===== src/rtl/frame_pixel_streamer.sv =====
// Raster-order frame renderer: snapshots sprite positions on request, then streams every
// pixel as RGB888 over valid/ready with doodle > block > background priority.
module frame_pixel_streamer #(
  parameter int unsigned SCREEN_WIDTH  = 64,
  parameter int unsigned SCREEN_HEIGHT = 128,
  parameter int unsigned NUM_BLOCKS    = 8,
  parameter int unsigned BLOCK_W       = 12,
  parameter int unsigned BLOCK_H       = 3,
  parameter int unsigned DOODLE_W      = 8,
  parameter int unsigned DOODLE_H      = 8,
  parameter int unsigned COORD_W       = 16,
  parameter logic [23:0] BG_COLOR      = 24'hFFFFFF,
  parameter logic [23:0] DOODLE_COLOR  = 24'h08FF08,
  parameter logic [23:0] BLOCK_COLOR   = 24'h8B5A2B
) (
  input  logic                          clk,
  input  logic                          rst_n,
  input  logic                          frame_req,
  input  logic [COORD_W-1:0]            doodle_x,
  input  logic [COORD_W-1:0]            doodle_y,
  input  logic [NUM_BLOCKS*COORD_W-1:0] blocks_x,
  input  logic [NUM_BLOCKS*COORD_W-1:0] blocks_y,
  input  logic [NUM_BLOCKS-1:0]         blocks_en,
  output logic                          busy,
  output logic                          pix_valid,
  input  logic                          pix_ready,
  output logic [23:0]                   pix_data,
  output logic [COORD_W-1:0]            pix_x,
  output logic [COORD_W-1:0]            pix_y,
  output logic                          pix_sof,
  output logic                          pix_eol,
  output logic                          pix_eof,
  output logic                          frame_done
);

  typedef enum logic {StIdle, StActive} state_e;

  localparam logic [COORD_W-1:0] LastX   = COORD_W'(SCREEN_WIDTH - 1);
  localparam logic [COORD_W-1:0] LastY   = COORD_W'(SCREEN_HEIGHT - 1);
  localparam logic [COORD_W:0]   DoodleW = (COORD_W + 1)'(DOODLE_W);
  localparam logic [COORD_W:0]   DoodleH = (COORD_W + 1)'(DOODLE_H);
  localparam logic [COORD_W:0]   BlockW  = (COORD_W + 1)'(BLOCK_W);
  localparam logic [COORD_W:0]   BlockH  = (COORD_W + 1)'(BLOCK_H);

  state_e                        r_state, w_state_next;
  logic [COORD_W-1:0]            r_doodle_x, r_doodle_y;
  logic [NUM_BLOCKS*COORD_W-1:0] r_blocks_x, r_blocks_y;
  logic [NUM_BLOCKS-1:0]         r_blocks_en;
  logic [COORD_W-1:0]            r_x, r_y;
  logic                          r_pix_valid, r_pix_sof, r_pix_eol, r_pix_eof, r_frame_done;
  logic [23:0]                   r_pix_data;
  logic [COORD_W-1:0]            r_pix_x, r_pix_y;

  logic                          w_start, w_load, w_xfer, w_last_xfer, w_busy;
  logic                          w_doodle_hit, w_block_hit;
  logic [23:0]                   w_color;

  // Extended-width compare so sprites near the coordinate limit never wrap onto the screen.
  function automatic logic hit(input logic [COORD_W-1:0] sx, input logic [COORD_W-1:0] sy,
                               input logic [COORD_W-1:0] px, input logic [COORD_W-1:0] py,
                               input logic [COORD_W:0] w, input logic [COORD_W:0] h);
    return (sx <= px) && ({1'b0, px} < ({1'b0, sx} + w)) &&
           (sy <= py) && ({1'b0, py} < ({1'b0, sy} + h));
  endfunction

  always_ff @(posedge clk or negedge rst_n) begin
    if (!rst_n) r_state <= StIdle;
    else        r_state <= w_state_next;
  end

  always_comb begin
    w_state_next = r_state;
    unique case (r_state)
      StIdle:   if (frame_req)   w_state_next = StActive;
      StActive: if (w_last_xfer) w_state_next = StIdle;
      default:                   w_state_next = StIdle;
    endcase
  end

  always_comb begin
    w_busy      = (r_state == StActive);
    w_start     = (r_state == StIdle) && frame_req;
    w_xfer      = r_pix_valid && pix_ready;
    w_last_xfer = w_busy && w_xfer && r_pix_eof;
    // Fill the empty output register once, then refill on every non-final transfer.
    w_load      = w_busy && (!r_pix_valid || (w_xfer && !r_pix_eof));
  end

  always_comb begin
    w_doodle_hit = hit(r_doodle_x, r_doodle_y, r_x, r_y, DoodleW, DoodleH);
    w_block_hit  = 1'b0;
    for (int unsigned i = 0; i < NUM_BLOCKS; i++) begin
      if (r_blocks_en[i] && hit(r_blocks_x[i*COORD_W +: COORD_W],
                                r_blocks_y[i*COORD_W +: COORD_W], r_x, r_y, BlockW, BlockH)) begin
        w_block_hit = 1'b1;
      end
    end
    if (w_doodle_hit)     w_color = DOODLE_COLOR;
    else if (w_block_hit) w_color = BLOCK_COLOR;
    else                  w_color = BG_COLOR;
  end

  always_ff @(posedge clk or negedge rst_n) begin
    if (!rst_n) begin
      r_doodle_x  <= '0;
      r_doodle_y  <= '0;
      r_blocks_x  <= '0;
      r_blocks_y  <= '0;
      r_blocks_en <= '0;
    end else if (w_start) begin
      r_doodle_x  <= doodle_x;
      r_doodle_y  <= doodle_y;
      r_blocks_x  <= blocks_x;
      r_blocks_y  <= blocks_y;
      r_blocks_en <= blocks_en;
    end
  end

  always_ff @(posedge clk or negedge rst_n) begin
    if (!rst_n) begin
      r_x <= '0;
      r_y <= '0;
    end else if (w_start) begin
      r_x <= '0;
      r_y <= '0;
    end else if (w_load) begin
      if (r_x == LastX) begin
        r_x <= '0;
        r_y <= r_y + COORD_W'(1);
      end else begin
        r_x <= r_x + COORD_W'(1);
      end
    end
  end

  always_ff @(posedge clk or negedge rst_n) begin
    if (!rst_n) begin
      r_pix_valid  <= 1'b0;
      r_pix_data   <= '0;
      r_pix_x      <= '0;
      r_pix_y      <= '0;
      r_pix_sof    <= 1'b0;
      r_pix_eol    <= 1'b0;
      r_pix_eof    <= 1'b0;
      r_frame_done <= 1'b0;
    end else begin
      r_frame_done <= w_last_xfer;
      if (w_load) begin
        r_pix_valid <= 1'b1;
        r_pix_data  <= w_color;
        r_pix_x     <= r_x;
        r_pix_y     <= r_y;
        r_pix_sof   <= (r_x == '0) && (r_y == '0);
        r_pix_eol   <= (r_x == LastX);
        r_pix_eof   <= (r_x == LastX) && (r_y == LastY);
      end else if (w_last_xfer) begin
        r_pix_valid <= 1'b0;
      end
    end
  end

  assign busy       = w_busy;
  assign pix_valid  = r_pix_valid;
  assign pix_data   = r_pix_data;
  assign pix_x      = r_pix_x;
  assign pix_y      = r_pix_y;
  assign pix_sof    = r_pix_sof;
  assign pix_eol    = r_pix_eol;
  assign pix_eof    = r_pix_eof;
  assign frame_done = r_frame_done;

endmodule

===== config.mk =====
export PLATFORM = asap7
export DESIGN_NAME = frame_pixel_streamer
export DESIGN_NICKNAME = d
export VERILOG_FILES = /design/src/rtl/frame_pixel_streamer.sv
export SDC_FILE = /design/constraint.sdc
export NUM_CORES = 2
export LEC_CHECK = 0
export BUFFER_PORTS_ARGS = -buffer_cell BUFx4_ASAP7_75t_R
export CAP_MARGIN = 20
export CORE_MARGIN = 0.5
export CORE_UTILIZATION = 30
export CORNER = BC
export CTS_CLUSTER_SIZE = 12
export DETAILED_ROUTE_END_ITERATION = 6
export PLACE_DENSITY_LB_ADDON = 0.1
export SLEW_MARGIN = 15
export SYNTH_ARGS = -nofsm -noshare
export SYNTH_HDL_FRONTEND = slang
export SYNTH_SLANG_ARGS = --single-unit
export TNS_END_PERCENT = 10

===== constraint.sdc =====
# times in ps, capacitances in fF
create_clock -name clk -period 435 [get_ports clk]
set_input_delay 65.25 -clock clk [delete_from_list [all_inputs] [get_ports clk]]
set_output_delay 65.25 -clock clk [all_outputs]
set_load 2 [all_outputs]

Word level (Yosys, flattened, before mapping) --
Index checks and enable logic that the tools add are counted.
Cells by class: multiplexer cells 21, $mul 0, bitwise logic cells 1, eq/ne operators 2, order comparisons 36, add/sub/neg operators 20, divide/modulo/power cells 0, reductions and logical operators 52, shift-type cells 0
Operators by type and width (number):
- 16-bit by 17-bit less-than comparator with 1-bit output | 18
- 16-bit <= comparator | 18
- 16-bit by 4-bit adder with 17-bit output (second input constant) | 10
- 16-bit by 2-bit adder with 17-bit output (second input constant) | 8
- 16-bit 2-to-1 mux | 6
- 1-bit logical AND | 43
- 16-bit by 1-bit adder with 16-bit output (second input constant) | 2
- 16-bit zero test | 2
- 24-bit 2-to-1 mux | 1
- 23-bit 2-to-1 mux | 1
- 16-bit by 6-bit equality test with 1-bit output (second input constant) | 1
- 16-bit by 7-bit equality test with 1-bit output (second input constant) | 1
- 1-bit 2-to-1 mux | 12
- 2-bit nonzero test | 3
- 1-bit zero test | 2
- 1-bit one-hot mux with 2 select lines | 1
- 2-bit AND reduction | 1
- 1-bit logical OR | 1
- 1-bit inverter | 1
Storage, ports and cells: memory bits (read-only) 0, bits in latches 0, memories kept 0, bits in registers 390, bits in writable memories 0, bits of input ports 300

Longest topological paths before layout --
depth in word-level cells 16, mapped depth 13, gate-level depth less buffers 11

Worst setup path before layout --
Ideal clock, no wire load.
kind register -> register, start point reg r_blocks_x[34], end point reg r_pix_data[22] (netlist: pix_data[22]), setup slack 91.5 ps, cell stages (with the launch flop) 14, buffers on the path 2, clock period less this slack 343.5 ps, data required time 429.6 ps, arrival time 338.1 ps, path through DFFASRHQNx1 -> BUFx6f -> AO21x2 -> OR4x1 -> OR4x1 -> BUFx3 -> OR3x2 -> OR2x6 -> MAJx2 -> AO22x2 -> AO221x1 -> AO221x1 -> OR4x1 -> AO22x2
On the way: word-level cells in the longest chain between the ends 14
Ends and longest elaborated chain:
- start, declared | line 47 | logic [NUM_BLOCKS*COORD_W-1:0] r_blocks_x, r_blocks_y;
- start signal, assigned | line 113 | r_blocks_x <= blocks_x;
- 16-bit by 4-bit adder with 17-bit output | line 62 | return (sx <= px) && ({1'b0, px} < ({1'b0, sx} + w)) &&
- 16-bit by 17-bit less-than comparator with 1-bit output | line 62
- 1-bit logical AND (*) (2 in a row) | line 62
- 1-bit logical AND (*) | line 63 | (sy <= py) && ({1'b0, py} < ({1'b0, sy} + h));
- 1-bit logical AND (*) | line 93 | if (r_blocks_en[i] && hit(r_blocks_x[i*COORD_W +: COORD_W],
- 1-bit 2-to-1 mux (*) (6 in a row) | line 93
- 23-bit 2-to-1 mux (*) | line 99 | else if (w_block_hit) w_color = BLOCK_COLOR;
- 24-bit 2-to-1 mux (*) | line 98 | if (w_doodle_hit) w_color = DOODLE_COLOR;
- end signal, assigned | line 150 | r_pix_data <= w_color;
- end, declared | line 51 | logic [23:0] r_pix_data;
Every way passes the cells marked *; elsewhere a longest branch is shown, timed or not. A chain may end at the register's enable or synchronous reset.

Final worst setup path --
start point reg r_blocks_y[1], end point reg r_pix_data[22] (netlist: pix_data[22])
On the way: word-level cells in the longest chain between the ends 14
Ends and longest elaborated chain:
- start, declared | line 47
- start signal, assigned | line 114 | r_blocks_y <= blocks_y;
- 16-bit by 2-bit adder with 17-bit output / 16-bit <= comparator (equally long branches) | line 63
- 16-bit by 17-bit less-than comparator with 1-bit output / 1-bit logical AND (equally long branches) | line 63, 62
- 1-bit logical AND (*) | line 63
- 1-bit logical AND (*) | line 93
- 1-bit 2-to-1 mux (*) (8 in a row) | line 93
- 23-bit 2-to-1 mux (*) | line 99
- 24-bit 2-to-1 mux (*) | line 98
Marks and branches as above.

==> summary.md <==
| Metric | Value |
|---|---|
| Status | `complete, no violations` |
| Synth-to-Final Area Change | `12.6%` |
| PortBufs | `361` |
| Area of the core | `1640 µm²` |
| CTS H-tree depth | `2` |
| Crit path launch type | `flip-flop` |
| Total GRT Usage | `0.113` |
| FF/Latch Area | `140 µm²` |
| DR WL/cell | `3.52 µm` |
| Multi-input gate area | `313 µm²` |
| Leak | `375 nW` |
| Sink Count | `370` |
| Vias | `41200` |
| Post-synthesis area per instance | `0.126 µm²` |
| Routed WL | `17000 µm` |
| Clock Latency Late Sink | `74 ps` |
| Crit-path cells | `AO211x2, OR5x1, OR3x1, OR2x2, XNOR2x2, AO32x1, AOI211x1, AND3x1, AO211x2, AND5x1, AO22x2` |
| First-pass GRT wire length | `23800 µm` |
| Pin count of the biggest net entering global routing | `85` |
| Initial Util | `0.302` |
| Synth async-reset ratio | `1.00` |
| Routed Antenna Nets | `0` |
| VDD IR max | `2870 µV` |
| Main synth FF type | `DFFASRHQNx1` |
| Worst endpoint required time | `493 ps` |
| Share of cells above drive strength 1 | `0.355` |
| Clk pwr share | `0.385` |
| Combinational power share | `0.335` |
| Final GP Congestion | `0.599` |
| Die Height | `41.7 µm` |
| Congestion Overflow GR | `0` |
| Antenna Cells | `0` |
| Sequential fraction of the synthesis area | `0.283` |
| CTS tree | `built` |
| Root Buffer | `BUFx8` |
| Flop pwr share | `0.280` |
| Setup TNS | `0 ps` |
| Initial DRT Pass Iterations | `4` |
| Detailed Route Iter0 Violations | `1181` |
| Post-Syn Instances | `3930` |
| Crit Path Category | `flip-flop to flip-flop` |
| Synthesized area | `496 µm²` |
| Distinct cells, synth | `47` |
| Slowest-stage cell, CP | `DFFASRHQNx1` |
| Switch share | `0.343` |
| Crit-path max cell delay | `62 ps` |
| Number of global-route vias before repair | `35300` |
| Die Wd | `41.7 µm` |
| Post-layout min period | `388 ps` |
| CTS Buf Count | `36` |
| Synth warnings | `1` |
| Worst Path Buf+Inv | `0` |
| DRC viols | `0` |
| Family with the most delay on the worst path | `simple AND/OR/NAND/NOR gates` |
| Clk slew on worst S/H paths | `15 ps` |
| RSZ-0062 raised after global routing | `false` |
| Final hold vios | `0` |
| Pwr dens | `5930 nW/µm²` |
| Detailed Place HPWL | `13200 µm` |
| Clock Path Buffers | `3` |
| Worst-path fanout max | `8` |
| Max-capacitance violation count | `0` |
| Hold WC Path Type | `input pin to flip-flop` |
| Post-CTS sizing | `0` |
| Top Ports | `362` |
| Worst Path Arrival | `446 ps` |
| Worst setup EP type | `flip-flop` |
| Internal Pwr Total | `2.18 mW` |
| Die ar. | `1740 µm²` |
| Most common cell on crit path | `AO211x2` |
| Placement Rows | `150` |
| Layout Skew | `6.76 ps` |
| Slew Viols, Final | `0` |
| Final core occ | `0.340` |
| Least-Margin Pin Slew | `211 ps` |
| Period utilization | `0.892` |
| Via density | `8.50` |
| FILL cells | `8282` |
| Yosys reg bits | `370` |
| # nets final | `4767` |
| Slew headroom | `0.340` |
| NetSw | `1.14 mW` |
| Fmax | `2580 MHz` |
| Setup violators final | `0` |
==> routing by layer <==
| layer | global-route usage | wire length (µm) |
|---|---|---|
| M2 | 0.273 | 7060 |
| M3 | 0.236 | 8470 |
| M4 | 0.0224 | 1130 |
| M5 | 0.0186 | 392 |
| M6 | 0 | 0 |
| M7 | 0 | 0 |
==> path summary, 6_finish.rpt <==
kind	from	depth (start not counted)	end	slack (ps)
setup / recovery	r_blocks_y[1]$_DFFE_PN0P_	11	pix_data[22]$_DFFE_PN0P_	47
hold / removal	blocks_y[117]	2	r_blocks_y[117]$_DFFE_PN0P_	9
setup reg to reg	r_blocks_y[1]$_DFFE_PN0P_	11	pix_data[22]$_DFFE_PN0P_	47
hold reg to reg	pix_data[19]$_DFFE_PN0P_	1	pix_data[19]$_DFFE_PN0P_	39
max in group asynchronous	rst_n	3	r_blocks_x[127]$_DFFE_PN0P_	274
min in group asynchronous	rst_n	2	r_blocks_x[3]$_DFFE_PN0P_	10
==> synthesized netlist by cell type, types with 45 or more instances <==
cell | count | area [µm²]
AO21x1 | 494 | 43.2
BUFx2 | 381 | 27.8
DFFASRHQNx1 | 370 | 140
INVx1 | 336 | 14.7
AND3x1 | 292 | 25.5
XNOR2x2 | 209 | 33.5
OA21x2 | 170 | 17.4
OR3x1 | 167 | 14.6
NOR2x1 | 165 | 14.4
OA211x2 | 144 | 16.8
AND2x2 | 125 | 10.9
NAND2x1 | 125 | 10.9
MAJx2 | 95 | 12.5
OR2x2 | 93 | 8.14
OR4x1 | 79 | 8.06
OAI21x1 | 77 | 8.98
XOR2x2 | 76 | 12.2
AO22x1 | 67 | 8.79
AO221x1 | 57 | 8.31
AOI21x1 | 45 | 5.25
==> state kept, by name (all words and copies together), names as in the netlist, 4 cells and up <==
name and flops:
pix_data 4, pix_y 16, r_x 16, r_blocks_y 128, r_doodle_y 16, r_blocks_x 128
pix_x 16, r_y 16, r_doodle_x 16, r_blocks_en 8
==> stage by stage <==
stage               std cells  worst slack (ps)  instance area, µm²  hold slack (ps)  power, mW
floorplan                4299              91.5                 513             36.0       1.76
finish                   4843              47.2                 559             9.25       3.31
detailed placement       4785              52.2                 546             38.8       2.05
CTS                      4842              47.5                 559          0.00437       3.33
global placement         4785              57.8                 546             38.6       2.05
global route             4843              40.6                 559             1.93       3.43
==> power by group through the flow <==
stage	Combinational, mW	Sequential [mW]	Clock (mW)
after floorplan	0.843	0.919	0
after global placement	1.11	0.945	0
after detailed placement	1.11	0.946	0
after CTS	1.11	0.929	1.29
after global routing	1.16	0.930	1.34
final	1.11	0.929	1.27
==> cell families after synthesis <==
kind of cell / synth area share
AO/OA/AOI/OAI: 0.301
AND/OR/NAND/NOR: 0.212
buffers and inverters: 0.0868
flip-flops: 0.283
XOR/XNOR: 0.0921
adder cells (fa/ha/maj): 0.0251
other: 0.0000881
==> final cells by class <==
type                            instances  area share
Multi-Input combinational cell       2836       0.560
Timing Repair Buffer                  517      0.0935
Tie cell                              370      0.0290
Inverter                              336      0.0263
Sequential cell                       370       0.251
Clock buffer                           38      0.0202
Tap cell                              376      0.0196
==> what timing repair did <==
action,in CTS,in global routing
hold buffers,19,0
setup endpoints to repair,0,0
endpoints found under the hold margin,38,0
setup buffers,0,0
==> cell usage in the layout (no fill, tap or decap), types with 124 or more instances in the layout <==
cell	n
XNOR2x2	209
NOR2x1	165
AND3x1	292
OA21x2	170
NAND2x1	124
OR3x1	167
AO21x1	494
INVx1	336
DFFASRHQNx1	370
AND2x2	124
BUFx4	360
TIEHIx1	370
OA211x2	144
No activity file was read; power rests on OpenSTA's default activity.
